==> config.mk <==
export PLATFORM = ihp-sg13g2
export DESIGN_NAME = prio_arbiter_4
export DESIGN_NICKNAME = d
export VERILOG_FILES = /design/src/rtl/prio_arbiter_4.sv
export SDC_FILE = /design/constraint.sdc
export NUM_CORES = 1
export LEC_CHECK = 0
export BUFFER_PORTS_ARGS = -buffer_cell sg13g2_buf_2
export CORE_AREA = 18 18 81 84
export DETAILED_ROUTE_END_ITERATION = 8
export DIE_AREA = 0 0 99 102
export SYNTH_ARGS = -nofsm -noshare
export SYNTH_HDL_FRONTEND = slang
export SYNTH_SLANG_ARGS = --single-unit
==> constraint.sdc <==
create_clock -name clk -period 3.3 [get_ports clk]
set_input_delay 0.33 -clock clk [delete_from_list [all_inputs] [get_ports clk]]
set_output_delay 0.33 -clock clk [all_outputs]
set_load 0.1 [all_outputs]
==> src/rtl/prio_arbiter_4.sv <==
// Four-requester arbiter: fixed 3>2>1>0 priority with hold timeout and per-requester lockout.
// Define ROUND_ROBIN_EN to rotate priority so the last winner becomes lowest priority.
module prio_arbiter_4 #(
  parameter int unsigned MAX_HOLD = 15,
  parameter int unsigned CNT_W    = 4
) (
  input  logic       clk,
  input  logic       rst,
  input  logic [3:0] req,
  output logic [3:0] gnt,
  output logic [1:0] gnt_id,
  output logic       busy,
  output logic       timeout
);

  localparam int unsigned N_REQ = 4;
  localparam int unsigned ID_W  = 2;

  localparam logic [1:0] ST_IDLE = 2'd0;
  localparam logic [1:0] ST_BUSY = 2'd1;
  localparam logic [1:0] ST_REL  = 2'd2;

  localparam logic             TMO_EN    = (MAX_HOLD != 0);
  localparam logic [CNT_W-1:0] HOLD_LAST = CNT_W'(MAX_HOLD - 1);

  logic [1:0]       state, state_n;
  logic [CNT_W-1:0] hold_cnt, hold_cnt_n;
  logic [N_REQ-1:0] lockout, lockout_n;
  logic [N_REQ-1:0] gnt_n;
  logic [ID_W-1:0]  gnt_id_n;
  logic             busy_n, timeout_n;
  logic [N_REQ-1:0] elig;
  logic [ID_W-1:0]  win;

  assign elig = req & ~lockout;

`ifdef ROUND_ROBIN_EN
  // Rotating priority: search from top downward, modulo 4.
  logic [ID_W-1:0] top;
  logic [ID_W-1:0] idx;
  logic            found;

  always_comb begin
    win   = '0;
    idx   = '0;
    found = 1'b0;
    for (int i = 0; i < N_REQ; i++) begin
      idx = top - ID_W'(i);
      if (!found && elig[idx]) begin
        win   = idx;
        found = 1'b1;
      end
    end
  end

  // Last winner drops to lowest priority.
  always_ff @(posedge clk) begin
    if (rst) begin
      top <= 2'd3;
    end else if (state == ST_IDLE && |elig) begin
      top <= win - 2'd1;
    end
  end
`else
  // Fixed priority encode: highest set index wins.
  always_comb begin
    win = '0;
    for (int i = 0; i < N_REQ; i++) begin
      if (elig[i]) win = ID_W'(i);
    end
  end
`endif

  // Next-state and registered-output logic.
  always_comb begin
    state_n    = state;
    hold_cnt_n = hold_cnt;
    lockout_n  = lockout & req;
    gnt_n      = gnt;
    gnt_id_n   = gnt_id;
    timeout_n  = 1'b0;
    case (state)
      ST_IDLE: begin
        if (|elig) begin
          state_n    = ST_BUSY;
          gnt_n      = 4'b0001 << win;
          gnt_id_n   = win;
          hold_cnt_n = '0;
        end
      end
      ST_BUSY: begin
        if (!req[gnt_id]) begin
          state_n  = ST_REL;
          gnt_n    = '0;
          gnt_id_n = '0;
        end else if (TMO_EN && hold_cnt == HOLD_LAST) begin
          state_n            = ST_REL;
          gnt_n              = '0;
          gnt_id_n           = '0;
          timeout_n          = 1'b1;
          lockout_n[gnt_id]  = 1'b1;
        end else if (hold_cnt != '1) begin
          hold_cnt_n = hold_cnt + CNT_W'(1);
        end
      end
      ST_REL: begin
        state_n = ST_IDLE;
      end
      default: begin
        state_n  = ST_IDLE;
        gnt_n    = '0;
        gnt_id_n = '0;
      end
    endcase
    busy_n = (state_n == ST_BUSY);
  end

  always_ff @(posedge clk) begin
    if (rst) begin
      state    <= ST_IDLE;
      hold_cnt <= '0;
      lockout  <= '0;
      gnt      <= '0;
      gnt_id   <= '0;
      busy     <= 1'b0;
      timeout  <= 1'b0;
    end else begin
      state    <= state_n;
      hold_cnt <= hold_cnt_n;
      lockout  <= lockout_n;
      gnt      <= gnt_n;
      gnt_id   <= gnt_id_n;
      busy     <= busy_n;
      timeout  <= timeout_n;
    end
  end

endmodule

==> results of run 1 <==
[synth_stat cells, drive strengths merged]
cell,n,area share
dfrbpq,17,0.51
o21ai,11,0.061
a21oi,10,0.056
nand2b,10,0.056
nor2,8,0.036
nand3,7,0.039
nor2b,6,0.033
nor3,6,0.033
buf,4,0.029
inv,4,0.013
mux2,3,0.033
nand2,3,0.013
or2,3,0.019
a22oi,2,0.013
and2,2,0.011
and3,2,0.016
nor4,1,0.0067
or3,1,0.0078
or4,1,0.0089
tiehi,1,0.0044
[worst reg2reg max path: stages, from the launching register on]
cell,delay [ps]
sg13g2_dfrbpq_1,280
sg13g2_mux2_1,210
sg13g2_and3_2,130
sg13g2_o21ai_1,150
sg13g2_and2_1,190
sg13g2_mux2_1,190
[power by group through the flow]
stage / clock network, mW / registers, mW / logic, mW
2_1_floorplan: 0 / 0.325 / 0.0397
3_3_place_gp: 0 / 0.302 / 0.0730
3_5_place_dp: 0 / 0.302 / 0.0735
4_1_cts: 0.0811 / 0.298 / 0.0736
5_1_grt: 0.0892 / 0.298 / 0.0797
6_report: 0.0784 / 0.298 / 0.0732
[state kept, by name, indices dropped and copies added, names as in the netlist]
name      flops
busy          1
gnt           4
gnt_id        2
hold_cnt      4
lockout       4
state         1
timeout       1
[area by class of cell]
class / count / area, sq um
sequential: 17 / 832.8
clock inverter: 3 / 16.33
inverter: 4 / 21.77
fill: 248 / 2116
multi-input combinational: 76 / 722.1
timing repair buffer: 15 / 132.5
clock buffer: 5 / 45.36
tie: 17 / 123.4
[cells by family after synthesis]
| group | count (synthesis) | share of synthesized area |
|---|---|---|
| AOI/OAI and AO/OA | 23 | 0.1301 |
| buffers and inverters | 8 | 0.04227 |
| DFF | 17 | 0.5106 |
| muxes | 3 | 0.03337 |
| other | 1 | 0.004450 |
| and+or+nand+nor | 50 | 0.2792 |
[routing by layer]
metal / GRT usage / routed length, microns / vias to the layer above
Metal1: - / - / 414
Metal2: 0.1063 / 1466 / 302
Metal3: 0.05946 / 1106 / 10
Metal4: 0 / 51 / 0
Metal5: 0 / 0 / -
[final timing paths]
| kind | startpoint | end | slack (ps) | depth (start not counted) |
|---|---|---|---|---|
| setup / recovery | gnt_id[0] | gnt[0] | 2050 | 5 |
| hold / removal | hold_cnt[3] | hold_cnt[3] | 290 | 2 |
| setup reg to reg | gnt_id[0] | gnt[0] | 2050 | 5 |
| hold reg to reg | hold_cnt[3] | hold_cnt[3] | 290 | 2 |
==> flow_summary.html, run 1 <==
<table>
<tr><th>Metric</th><th>Value</th></tr>
<tr><th colspan="2">Placed design</th></tr>
<tr><td>Placed Cells</td><td>129</td></tr>
<tr><td>Setup slack at placement</td><td>1995 ps</td></tr>
<tr><td>Placer's final routability congestion estimate</td><td>0.4510</td></tr>
<tr><td>Number of port buffers</td><td>13</td></tr>
<tr><td>DPL Wire Length</td><td>2082 microns</td></tr>
<tr><td>Area after DPL</td><td>1833 sq um</td></tr>
<tr><th colspan="2">Die</th></tr>
<tr><td>Floorplan die area</td><td>10100 sq um</td></tr>
<tr><td>Number of I/O pins</td><td>14</td></tr>
<tr><td>Starting utilization of the core area</td><td>0.4068</td></tr>
<tr><td>Core region area</td><td>4010 sq um</td></tr>
<tr><td>Height of the chip</td><td>102 microns</td></tr>
<tr><td>Tapcells</td><td>0</td></tr>
<tr><td>Row count</td><td>17</td></tr>
<tr><td>Overall die width</td><td>99 microns</td></tr>
<tr><th colspan="2">Timing</th></tr>
<tr><td>Post-route fraction of the period consumed by the critical path</td><td>0.3798</td></tr>
<tr><td>Final max-slew violation count</td><td>0</td></tr>
<tr><td>Min cycle time layout</td><td>1253 ps</td></tr>
<tr><td>Final count of negative-setup-slack endpoints</td><td>0</td></tr>
<tr><td>Maximum clock frequency</td><td>797.8 MHz</td></tr>
<tr><td>Sum of negative setup slack</td><td>0 ps</td></tr>
<tr><td>Worst hold margin</td><td>291.1 ps</td></tr>
<tr><td>Clk_skew</td><td>3.071 ps</td></tr>
<tr><td>Pins over their fanout limit</td><td>0</td></tr>
<tr><td>Fin worst setup slack</td><td>2047 ps</td></tr>
<tr><td>Worst-margin pin slew</td><td>240.2 ps</td></tr>
<tr><td>Worst relative slew slack</td><td>0.9042</td></tr>
<tr><td>Final Hold Viols</td><td>0</td></tr>
<tr><td>Setup repair after global routing missed its margin</td><td>false</td></tr>
<tr><th colspan="2">Layout</th></tr>
<tr><td>Post-route cell area</td><td>1894 sq um</td></tr>
<tr><td>Top library cells by usage in the layout, fill and taps aside</td><td>sg13g2_buf_2 (18), sg13g2_dfrbpq_1 (17), sg13g2_tiehi (17), sg13g2_o21ai_1 (11)</td></tr>
<tr><td>Area overhead of the layout relative to synthesis</td><td>16.13%</td></tr>
<tr><td>Fraction of the core area covered by cells at the end of the flow</td><td>0.4724</td></tr>
<tr><td>Proportion of layout cells with a drive suffix above 1</td><td>0.1606</td></tr>
<tr><td>Number of antenna cells inserted</td><td>0</td></tr>
<tr><td>Leading cell type in the layout, fill and taps excluded</td><td>sg13g2_buf_2</td></tr>
<tr><td>Final standard cell count with taps included and fillers excluded</td><td>137</td></tr>
<tr><td>Net total in the final layout</td><td>142</td></tr>
<tr><th colspan="2">Worst setup path</th></tr>
<tr><td>Required arrival time at the worst endpoint</td><td>3380 ps</td></tr>
<tr><td>Setup crit end kind</td><td>flip-flop</td></tr>
<tr><td>Data arrival, critical path</td><td>1330 ps</td></tr>
<tr><td>Cell seen most often among critical-path stages</td><td>sg13g2_mux2_1</td></tr>
<tr><td>Critical path buffer and inverter count</td><td>0</td></tr>
<tr><td>Delay contributed by the slowest stage of the critical path</td><td>280 ps</td></tr>
<tr><td>Classification of the worst setup path</td><td>reg2reg</td></tr>
<tr><td>Cell chain of the critical path</td><td>mux2_1 -&gt; and3_2 -&gt; o21ai_1 -&gt; and2_1 -&gt; mux2_1</td></tr>
<tr><td>Type of origin of the critical path</td><td>flip-flop</td></tr>
<tr><td>Critical path's top delay family</td><td>multiplexers</td></tr>
<tr><td>Largest driver fanout on the critical path</td><td>7</td></tr>
<tr><td>Slowest cell on the critical path</td><td>sg13g2_dfrbpq_1</td></tr>
<tr><th colspan="2">Logic synthesis</th></tr>
<tr><td>Ys Warns</td><td>1</td></tr>
<tr><td>Post-synthesis cell type count</td><td>23</td></tr>
<tr><td>Total of flip-flops plus latches after synthesis</td><td>17</td></tr>
<tr><td>Mean cell area of the mapped netlist</td><td>15.99 sq um</td></tr>
<tr><td>Number of cells produced by synthesis</td><td>102</td></tr>
<tr><td>Synthesized area</td><td>1631 sq um</td></tr>
<tr><td>Share of synthesized area occupied by flip-flops and latches</td><td>0.5106</td></tr>
<tr><th colspan="2">Power</th></tr>
<tr><td>Overall power after layout</td><td>0.4491 mW</td></tr>
<tr><td>Net Sw Power</td><td>0.1039 mW</td></tr>
<tr><td>Leakage power total</td><td>137.4 nW</td></tr>
<tr><td>Sequential cell fraction of total power</td><td>0.662</td></tr>
<tr><td>Clock share of power</td><td>0.175</td></tr>
<tr><td>Worst supply voltage drop on vdd</td><td>1083 uV</td></tr>
<tr><td>Internal power of the cells</td><td>0.3451 mW</td></tr>
<tr><td>Fraction of power spent switching nets</td><td>0.2313</td></tr>
<tr><td>Relative contribution of combinational cells to total power</td><td>0.163</td></tr>
<tr><td>Power Dens Cells</td><td>237.1 nW/um^2</td></tr>
<tr><th colspan="2">Hold path</th></tr>
<tr><td>Path class of the lowest-slack min-delay path</td><td>reg2reg</td></tr>
<tr><th colspan="2">Detailed routing</th></tr>
<tr><td>Post-route ant nets</td><td>0</td></tr>
<tr><td>Detailed-route wire length</td><td>2625 microns</td></tr>
<tr><td>Average vias per placed instance</td><td>5.299</td></tr>
<tr><td>Iteration-0 DRC count of the detailed router</td><td>56</td></tr>
<tr><td>Total DRC errors in the routed layout</td><td>0</td></tr>
<tr><td>Total vias in the final route</td><td>726</td></tr>
<tr><td>Post-DR wirelength/cell</td><td>19.16 microns</td></tr>
<tr><td>Number of search-and-repair iterations in the first detailed-routing pass</td><td>4</td></tr>
<tr><th colspan="2">Clocking</th></tr>
<tr><td>Hold-fix buffer count after cts</td><td>0</td></tr>
<tr><td>Buffers from clock root to sink, at most</td><td>2</td></tr>
<tr><td>Clock sinks</td><td>17</td></tr>
<tr><td>Worst skew pair latency</td><td>190 ps</td></tr>
<tr><td>Root Buffer Master</td><td>sg13g2_buf_2</td></tr>
<tr><td>Clock slew at the register clock pins of the worst setup and hold paths</td><td>50 ps</td></tr>
<tr><td>Deepest level of the CTS H-tree</td><td>2</td></tr>
<tr><td>Clock buffer count from CTS</td><td>5</td></tr>
<tr><td>CTS tree</td><td>done</td></tr>
<tr><td>CTS resizes</td><td>0</td></tr>
<tr><td>Post-CTS Repair Setup Buffers</td><td>0</td></tr>
<tr><th colspan="2">Job</th></tr>
<tr><td>Number of violations of the max-capacitance limit</td><td>0</td></tr>
<tr><th colspan="2">Global route</th></tr>
<tr><td>Number of global-route vias before repair</td><td>745</td></tr>
<tr><td>Number of antenna violations at the first check in global routing</td><td>0</td></tr>
<tr><td>Global-route total usage across every layer</td><td>0.04026</td></tr>
<tr><td>Global-route wire length before repair</td><td>4363 microns</td></tr>
<tr><td>Largest net degree at the start of global routing</td><td>9</td></tr>
<tr><td>Residual overflow from global routing</td><td>0</td></tr>
<tr><th colspan="2">Run status</th></tr>
<tr><td>Status</td><td>finished clean</td></tr>
</table>
Power figures use the tool's default switching activity.
==> inputs of run 2 (changes only) <==
- clock period: 3.3 -> 1.2 ns (I/O delays scaled with it)
==> flow_summary.html, run 2 (same netlist as run 1, synthesis figures left out) <==
<table>
<tr><th>Metric</th><th>Value</th></tr>
<tr><th colspan="2">Die</th></tr>
<tr><td>Overall die width</td><td>99 microns (unchanged)</td></tr>
<tr><td>Core region area</td><td>4010 sq um (unchanged)</td></tr>
<tr><td>Row count</td><td>17 (unchanged)</td></tr>
<tr><td>Floorplan die area</td><td>10100 sq um (unchanged)</td></tr>
<tr><td>Starting utilization of the core area</td><td>0.4068 (unchanged)</td></tr>
<tr><td>Tapcells</td><td>0 (unchanged)</td></tr>
<tr><td>Height of the chip</td><td>102 microns (unchanged)</td></tr>
<tr><td>Number of I/O pins</td><td>14 (unchanged)</td></tr>
<tr><th colspan="2">Global route</th></tr>
<tr><td>Number of global-route vias before repair</td><td>760 (was 745)</td></tr>
<tr><td>Number of antenna violations at the first check in global routing</td><td>0 (unchanged)</td></tr>
<tr><td>Largest net degree at the start of global routing</td><td>9 (unchanged)</td></tr>
<tr><td>Global-route total usage across every layer</td><td>0.04234 (was 0.04026)</td></tr>
<tr><td>Residual overflow from global routing</td><td>0 (unchanged)</td></tr>
<tr><td>Global-route wire length before repair</td><td>4521 microns (was 4363 microns)</td></tr>
<tr><th colspan="2">Layout</th></tr>
<tr><td>Fill count</td><td>254 (was 248)</td></tr>
<tr><td>Net total in the final layout</td><td>146 (was 142)</td></tr>
<tr><td>Leading cell type in the layout, fill and taps excluded</td><td>sg13g2_buf_2 (unchanged)</td></tr>
<tr><td>Area overhead of the layout relative to synthesis</td><td>18.35% (was 16.13%)</td></tr>
<tr><td>Proportion of layout cells with a drive suffix above 1</td><td>0.1844 (was 0.1606)</td></tr>
<tr><td>Fraction of the core area covered by cells at the end of the flow</td><td>0.4814 (was 0.4724)</td></tr>
<tr><td>Largest regs</td><td>gnt x4, hold_cnt x4, lockout x4 (unchanged)</td></tr>
<tr><td>Area of combinational cells with multiple inputs</td><td>723.9 sq um (was 722.1 sq um)</td></tr>
<tr><td>Area used by sequential logic in the layout</td><td>838.3 sq um (was 832.8 sq um)</td></tr>
<tr><td>Top library cells by usage in the layout, fill and taps aside</td><td>sg13g2_buf_2 (18), sg13g2_tiehi (17), sg13g2_dfrbpq_1 (14), sg13g2_o21ai_1 (11) (was sg13g2_buf_2 (18), sg13g2_dfrbpq_1 (17), sg13g2_tiehi (17), sg13g2_o21ai_1 (11))</td></tr>
<tr><td>Number of antenna cells inserted</td><td>0 (unchanged)</td></tr>
<tr><th colspan="2">Detailed routing</th></tr>
<tr><td>Total routed wire length on the Metal2 layer</td><td>1585 microns (was 1466 microns)</td></tr>
<tr><td>Number of search-and-repair iterations in the first detailed-routing pass</td><td>4 (unchanged)</td></tr>
<tr><td>Iteration-0 DRC count of the detailed router</td><td>19 (was 56)</td></tr>
<tr><td>Routed wire length on Metal3</td><td>1086 microns (was 1106 microns)</td></tr>
<tr><td>Detailed-route wire length</td><td>2699 microns (was 2625 microns)</td></tr>
<tr><td>Routed wire length on Metal4</td><td>27 microns (was 51 microns)</td></tr>
<tr><td>Post-DR wirelength/cell</td><td>19.14 microns (was 19.16 microns)</td></tr>
<tr><td>Total vias in the final route</td><td>729 (was 726)</td></tr>
<tr><td>Average vias per placed instance</td><td>5.170 (was 5.299)</td></tr>
<tr><td>Post-route ant nets</td><td>0 (unchanged)</td></tr>
<tr><td>Total DRC errors in the routed layout</td><td>0 (unchanged)</td></tr>
<tr><th colspan="2">Timing</th></tr>
<tr><td>Worst hold margin</td><td>108.4 ps (was 291.1 ps)</td></tr>
<tr><td>Final max-slew violation count</td><td>0 (unchanged)</td></tr>
<tr><td>Setup repair after global routing missed its margin</td><td>false (unchanged)</td></tr>
<tr><td>Clk_skew</td><td>6.666 ps (was 3.071 ps)</td></tr>
<tr><td>Sum of negative setup slack</td><td>0 ps (unchanged)</td></tr>
<tr><td>Post-route fraction of the period consumed by the critical path</td><td>0.9286 (was 0.3798)</td></tr>
<tr><td>Worst relative slew slack</td><td>0.9120 (was 0.9042)</td></tr>
<tr><td>Pins over their fanout limit</td><td>0 (unchanged)</td></tr>
<tr><td>Min cycle time layout</td><td>1114 ps (was 1253 ps)</td></tr>
<tr><td>Final count of negative-setup-slack endpoints</td><td>0 (unchanged)</td></tr>
<tr><td>Final Hold Viols</td><td>0 (unchanged)</td></tr>
<tr><td>Fin worst setup slack</td><td>85.67 ps (was 2047 ps)</td></tr>
<tr><td>Maximum clock frequency</td><td>897.4 MHz (was 797.8 MHz)</td></tr>
<tr><td>Worst-margin pin slew</td><td>220.6 ps (was 240.2 ps)</td></tr>
<tr><th colspan="2">Worst setup path</th></tr>
<tr><td>Data arrival, critical path</td><td>1190 ps (was 1330 ps)</td></tr>
<tr><td>Classification of the worst setup path</td><td>reg2reg (unchanged)</td></tr>
<tr><td>Reg-to-reg slack, setup</td><td>90 ps (was 2050 ps)</td></tr>
<tr><td>Required arrival time at the worst endpoint</td><td>1280 ps (was 3380 ps)</td></tr>
<tr><td>Launching point of the worst reg2reg path</td><td>gnt_id[0] (unchanged)</td></tr>
<tr><td>Cell count of the worst reg-to-reg path</td><td>5 (unchanged)</td></tr>
<tr><td>Largest driver fanout on the critical path</td><td>7 (unchanged)</td></tr>
<tr><td>Type of origin of the critical path</td><td>flip-flop (unchanged)</td></tr>
<tr><td>Setup crit end kind</td><td>flip-flop (unchanged)</td></tr>
<tr><td>Critical R2R Capture</td><td>gnt[0] (unchanged)</td></tr>
<tr><th colspan="2">Hold path</th></tr>
<tr><td>Path class of the lowest-slack min-delay path</td><td>in2reg (was reg2reg)</td></tr>
<tr><td>Worst hold path startpoint</td><td>req[1] (was hold_cnt[3])</td></tr>
<tr><td>Hold endpoint</td><td>lockout[1] (was hold_cnt[3])</td></tr>
<tr><td>Cells on Worst Hold Path</td><td>3 (was 2)</td></tr>
<tr><th colspan="2">Placed design</th></tr>
<tr><td>Placer's final routability congestion estimate</td><td>0.4525 (was 0.4510)</td></tr>
<tr><td>Number of port buffers</td><td>13 (unchanged)</td></tr>
<tr><td>DPL Wire Length</td><td>2146 microns (was 2082 microns)</td></tr>
<tr><td>Setup slack at placement</td><td>41.01 ps (was 1995 ps)</td></tr>
<tr><th colspan="2">Job</th></tr>
<tr><td>Number of violations of the max-capacitance limit</td><td>0 (unchanged)</td></tr>
<tr><th colspan="2">Power</th></tr>
<tr><td>Power Dens Cells</td><td>648.0 nW/um^2 (was 237.1 nW/um^2)</td></tr>
<tr><td>Worst supply voltage drop on vdd</td><td>4358 uV (was 1083 uV)</td></tr>
<tr><td>Leakage power total</td><td>135.3 nW (was 137.4 nW)</td></tr>
<tr><th colspan="2">Clocking</th></tr>
<tr><td>Deepest level of the CTS H-tree</td><td>2 (unchanged)</td></tr>
<tr><td>Worst skew pair latency</td><td>190 ps (about the same)</td></tr>
<tr><td>CTS tree</td><td>done (unchanged)</td></tr>
<tr><td>Clock buffer count from CTS</td><td>5 (unchanged)</td></tr>
<tr><td>Root Buffer Master</td><td>sg13g2_buf_2 (unchanged)</td></tr>
<tr><td>Clock sinks</td><td>17 (unchanged)</td></tr>
<tr><td>Clock slew at the register clock pins of the worst setup and hold paths</td><td>60 ps (was 50 ps)</td></tr>
<tr><td>Buffers from clock root to sink, at most</td><td>2 (unchanged)</td></tr>
<tr><th colspan="2">Run status</th></tr>
<tr><td>Status</td><td>finished clean (unchanged)</td></tr>
</table>
-- run 2: repair_timing --
item / in CTS / in global routing
endpoints found under the hold margin: 0 / 0
gates resized for setup: 0 / 1
setup buffers: 0 / 1
endpoints found under the setup margin: 0 / 3
hold buffers: 0 / 0
-- run 2: worst max path at each step --
stage / from / endpoint / slack, ps / cells after the start
after floorplan: gnt_id[0] / gnt[0] / -60 / 6
after global placement: gnt_id[0] / gnt[0] / 80 / 5
after detailed placement: gnt_id[0] / gnt[0] / 40 / 5
after CTS: gnt_id[0] / gnt[0] / 30 / 5
after global routing: gnt_id[0] / hold_cnt[2] / 20 / 5
final: gnt_id[0] / gnt[0] / 90 / 5
-- run 2: worst max-delay path, stage by stage, from the launching register on --
cell	delay (ps)
sg13g2_dfrbpq_2	240
sg13g2_mux2_1	190
sg13g2_and3_2	130
sg13g2_o21ai_1	130
sg13g2_and2_2	160
sg13g2_mux2_1	160
-- run 2: cell type report --
cell class	instances	share of cell area
Clock buffer	5	0.02350
Clock inverter	3	0.008459
Sequential cell	17	0.4342
Tie cell	17	0.06391
Multi-Input combinational cell	76	0.3750
Timing Repair Buffer	19	0.08365
Inverter	4	0.01128
-- run 2: per-stage QoR --
step	power, mW	area (sq um)	std cells
floorplan	1.006	1753	118
global placement	1.039	1860	132
detailed placement	1.040	1860	132
CTS	1.262	1921	140
global route	1.310	1931	141
finish	1.251	1931	141
-- run 2: power breakdown --
part | switching (mW) | internal, mW
sequential | 0.0172 | 0.799
combinational | 0.145 | 0.0687
clock | 0.130 | 0.0902
total | 0.293 | 0.958
-- run 2: metal layers --
| metal | share of wire | track usage |
|---|---|---|
| Metal5 | 0 | 0 |
| Metal3 | 0.40 | 0.06280 |
| Metal2 | 0.59 | 0.1114 |
| Metal4 | 0.010 | 0 |
==> inputs of run 3 (changes only) <==
- clock period: 1.2 -> 1.1 ns (I/O delays scaled with it)
==> flow_summary.html, run 3 (same netlist as run 1, synthesis figures left out) <==
<table>
<tr><th>Metric</th><th>Value</th></tr>
<tr><th colspan="2">Run status</th></tr>
<tr><td>Status</td><td>finished clean (unchanged)</td></tr>
<tr><th colspan="2">Power</th></tr>
<tr><td>Leakage power total</td><td>129.2 nW (was 135.3 nW)</td></tr>
<tr><td>Power Dens Cells</td><td>676.4 nW/um^2 (was 648.0 nW/um^2)</td></tr>
<tr><td>Worst supply voltage drop on vdd</td><td>4242 uV (was 4358 uV)</td></tr>
<tr><th colspan="2">Global route</th></tr>
<tr><td>Residual overflow from global routing</td><td>0 (unchanged)</td></tr>
<tr><td>Global-route wire length before repair</td><td>4593 microns (was 4521 microns)</td></tr>
<tr><td>Metal3 Use GR</td><td>0.06392 (was 0.06280)</td></tr>
<tr><td>Global-route total usage across every layer</td><td>0.04151 (was 0.04234)</td></tr>
<tr><td>Number of global-route vias before repair</td><td>828 (was 760)</td></tr>
<tr><td>Largest net degree at the start of global routing</td><td>9 (unchanged)</td></tr>
<tr><td>GRT Metal2 Usage</td><td>0.1063 (was 0.1114)</td></tr>
<tr><td>Metal4 track demand over resource in global routing</td><td>0 (unchanged)</td></tr>
<tr><td>Global route hottest layer</td><td>Metal2 (unchanged)</td></tr>
<tr><td>Number of antenna violations at the first check in global routing</td><td>0 (unchanged)</td></tr>
<tr><th colspan="2">Die</th></tr>
<tr><td>Overall die width</td><td>99 microns (unchanged)</td></tr>
<tr><td>Starting utilization of the core area</td><td>0.4068 (unchanged)</td></tr>
<tr><td>Number of I/O pins</td><td>14 (unchanged)</td></tr>
<tr><td>Tapcells</td><td>0 (unchanged)</td></tr>
<tr><td>Floorplan die area</td><td>10100 sq um (unchanged)</td></tr>
<tr><td>Height of the chip</td><td>102 microns (unchanged)</td></tr>
<tr><td>Core region area</td><td>4010 sq um (unchanged)</td></tr>
<tr><td>Row count</td><td>17 (unchanged)</td></tr>
<tr><th colspan="2">Hold path</th></tr>
<tr><td>Path class of the lowest-slack min-delay path</td><td>in2reg (unchanged)</td></tr>
<tr><th colspan="2">Clocking</th></tr>
<tr><td>CTS tree</td><td>done (unchanged)</td></tr>
<tr><td>Deepest level of the CTS H-tree</td><td>2 (unchanged)</td></tr>
<tr><td>Clock slew at the register clock pins of the worst setup and hold paths</td><td>60 ps (about the same)</td></tr>
<tr><td>Clock buffer count from CTS</td><td>5 (unchanged)</td></tr>
<tr><td>Clock sinks</td><td>17 (unchanged)</td></tr>
<tr><td>Buffers from clock root to sink, at most</td><td>2 (unchanged)</td></tr>
<tr><td>Worst skew pair latency</td><td>180 ps (was 190 ps)</td></tr>
<tr><td>Hold-fix buffer count after cts</td><td>0 (unchanged)</td></tr>
<tr><td>Root Buffer Master</td><td>sg13g2_buf_2 (unchanged)</td></tr>
<tr><th colspan="2">Layout</th></tr>
<tr><td>Largest regs</td><td>gnt x4, hold_cnt x4, lockout x4 (unchanged)</td></tr>
<tr><td>Net total in the final layout</td><td>157 (was 146)</td></tr>
<tr><td>Area of combinational cells with multiple inputs</td><td>743.9 sq um (was 723.9 sq um)</td></tr>
<tr><td>Number of antenna cells inserted</td><td>0 (unchanged)</td></tr>
<tr><td>Leading cell type in the layout, fill and taps excluded</td><td>sg13g2_buf_2 (unchanged)</td></tr>
<tr><td>Fraction of the core area covered by cells at the end of the flow</td><td>0.5109 (was 0.4814)</td></tr>
<tr><td>Proportion of layout cells with a drive suffix above 1</td><td>0.2039 (was 0.1844)</td></tr>
<tr><td>Final standard cell count with taps included and fillers excluded</td><td>152 (was 141)</td></tr>
<tr><td>Top library cells by usage in the layout, fill and taps aside</td><td>sg13g2_buf_2 (19), sg13g2_tiehi (17), sg13g2_buf_1 (15), sg13g2_dfrbpq_1 (14), sg13g2_o21ai_1 (11) (was sg13g2_buf_2 (18), sg13g2_tiehi (17), sg13g2_dfrbpq_1 (14), sg13g2_o21ai_1 (11))</td></tr>
<tr><td>Area overhead of the layout relative to synthesis</td><td>25.58% (was 18.35%)</td></tr>
<tr><td>Area used by sequential logic in the layout</td><td>838.3 sq um (unchanged)</td></tr>
<tr><td>Fill count</td><td>249 (was 254)</td></tr>
<tr><th colspan="2">Detailed routing</th></tr>
<tr><td>Routed wire length on Metal3</td><td>1124 microns (was 1086 microns)</td></tr>
<tr><td>Average vias per placed instance</td><td>5.388 (was 5.170)</td></tr>
<tr><td>Detailed-route wire length</td><td>2728 microns (was 2699 microns)</td></tr>
<tr><td>Post-route ant nets</td><td>0 (unchanged)</td></tr>
<tr><td>Iteration-0 DRC count of the detailed router</td><td>53 (was 19)</td></tr>
<tr><td>Total routed wire length on the Metal2 layer</td><td>1496 microns (was 1585 microns)</td></tr>
<tr><td>Post-DR wirelength/cell</td><td>17.95 microns (was 19.14 microns)</td></tr>
<tr><td>Number of search-and-repair iterations in the first detailed-routing pass</td><td>4 (unchanged)</td></tr>
<tr><td>Total DRC errors in the routed layout</td><td>0 (unchanged)</td></tr>
<tr><td>Routed wire length on Metal4</td><td>92 microns (was 27 microns)</td></tr>
<tr><td>Total vias in the final route</td><td>819 (was 729)</td></tr>
<tr><th colspan="2">Timing</th></tr>
<tr><td>Min cycle time layout</td><td>1036 ps (was 1114 ps)</td></tr>
<tr><td>Worst-margin pin slew</td><td>248.3 ps (was 220.6 ps)</td></tr>
<tr><td>Pins over their fanout limit</td><td>0 (unchanged)</td></tr>
<tr><td>Worst relative slew slack</td><td>0.9010 (was 0.9120)</td></tr>
<tr><td>Fin worst setup slack</td><td>64.15 ps (was 85.67 ps)</td></tr>
<tr><td>Final Hold Viols</td><td>0 (unchanged)</td></tr>
<tr><td>Maximum clock frequency</td><td>965.4 MHz (was 897.4 MHz)</td></tr>
<tr><td>Final count of negative-setup-slack endpoints</td><td>0 (unchanged)</td></tr>
<tr><td>Final max-slew violation count</td><td>0 (unchanged)</td></tr>
<tr><td>Post-route fraction of the period consumed by the critical path</td><td>0.9417 (was 0.9286)</td></tr>
<tr><td>Clk_skew</td><td>1.881 ps (was 6.666 ps)</td></tr>
<tr><th colspan="2">Worst setup path</th></tr>
<tr><td>Data arrival, critical path</td><td>1090 ps (was 1190 ps)</td></tr>
<tr><td>Cell chain of the critical path</td><td>mux2_1 -&gt; and3_2 -&gt; buf_8 -&gt; o21ai_1 -&gt; a21oi_1 -&gt; nor3_2 (was mux2_1 -&gt; and3_2 -&gt; o21ai_1 -&gt; and2_2 -&gt; mux2_1)</td></tr>
<tr><td>Slowest cell on the critical path</td><td>sg13g2_dfrbpq_2 (unchanged)</td></tr>
<tr><td>Setup crit end kind</td><td>flip-flop (unchanged)</td></tr>
<tr><td>Classification of the worst setup path</td><td>reg2reg (unchanged)</td></tr>
<tr><td>Type of origin of the critical path</td><td>flip-flop (unchanged)</td></tr>
<tr><td>Delay contributed by the slowest stage of the critical path</td><td>210 ps (was 240 ps)</td></tr>
<tr><td>Largest driver fanout on the critical path</td><td>3 (was 7)</td></tr>
<tr><td>Required arrival time at the worst endpoint</td><td>1160 ps (was 1280 ps)</td></tr>
<tr><th colspan="2">Placed design</th></tr>
<tr><td>Setup slack at placement</td><td>17.63 ps (was 41.01 ps)</td></tr>
<tr><td>Placer's final routability congestion estimate</td><td>0.4547 (was 0.4525)</td></tr>
<tr><td>Placed Cells</td><td>140 (was 132)</td></tr>
<tr><td>DPL Wire Length</td><td>2115 microns (was 2146 microns)</td></tr>
<tr><td>Number of port buffers</td><td>13 (unchanged)</td></tr>
<tr><th colspan="2">Job</th></tr>
<tr><td>Number of violations of the max-capacitance limit</td><td>0 (unchanged)</td></tr>
</table>
-- run 3: cell count changes in the layout (fill, tap and decap cells not counted) --
| cell | before | now |
|---|---|---|
| sg13g2_buf_1 | 6 | 15 |
| sg13g2_buf_8 | 0 | 1 |
| sg13g2_a21oi_2 | 0 | 1 |
| sg13g2_nor3_2 | 0 | 2 |
| sg13g2_nor3_1 | 6 | 4 |
| sg13g2_buf_2 | 18 | 19 |
| sg13g2_a21oi_1 | 10 | 9 |
-- run 3: metrics by stage --
step / setup TNS (ps) / power [mW] / hold slack (ps) / area [sq um]
2_1_floorplan: -504.1 / 1.097 / 220.4 / 1753
3_3_place_gp: 0 / 1.143 / 278.9 / 1920
3_5_place_dp: 0 / 1.145 / 286.2 / 1920
4_1_cts: 0 / 1.377 / 96.06 / 1974
5_1_grt: -3.297 / 1.445 / 87.32 / 2048
6_report: 0 / 1.386 / 103.7 / 2048
-- run 3: area by class of cell --
cell class | count | share of cell area
clock buffer | 5 | 0.02214
clock inverter | 3 | 0.007972
inverter | 4 | 0.01063
multi-input combinational | 76 | 0.3632
sequential | 17 | 0.4092
tie | 17 | 0.06023
timing repair buffer | 30 | 0.1267
-- run 3: worst max-delay path: cells and delay by family (launching register included) --
family / cells / cell delay [ps]
mux: 1 / 160
simple gates: 2 / 170
buf+inv: 1 / 80
flops: 1 / 210
compound gates: 2 / 290
-- run 3: per-layer routing --
layer / vias up / part of all wire
Metal1: 445 / -
Metal5: - / 0.0051
Metal3: 20 / 0.41
Metal2: 352 / 0.55
Metal4: 2 / 0.034
-- run 3: worst paths after layout --
| check | startpoint | endpoint | slack, ps | depth (start not counted) |
|---|---|---|---|---|
| hold reg to reg | gnt[2] | gnt[2] | 300 | 2 |
| hold / removal | rst | state[1] | 100 | 2 |
| setup / recovery | gnt_id[0] | hold_cnt[2] | 60 | 6 |
| setup reg to reg | gnt_id[0] | hold_cnt[2] | 60 | 6 |
-- run 3: timing repair --
action                                 4_1_cts  5_1_grt
setup buffers                                0        5
endpoints found under the hold margin        0        0
pin swaps                                    2        7
resized for setup                            0        6
setup endpoints to repair                    1        8
-- run 3: power breakdown --
part | internal [mW] | total [mW] | switching [mW]
registers | 0.872 | 0.885 | 0.0125
logic | 0.0920 | 0.265 | 0.173
clock network | 0.0984 | 0.236 | 0.138
total | 1.06 | 1.39 | 0.323
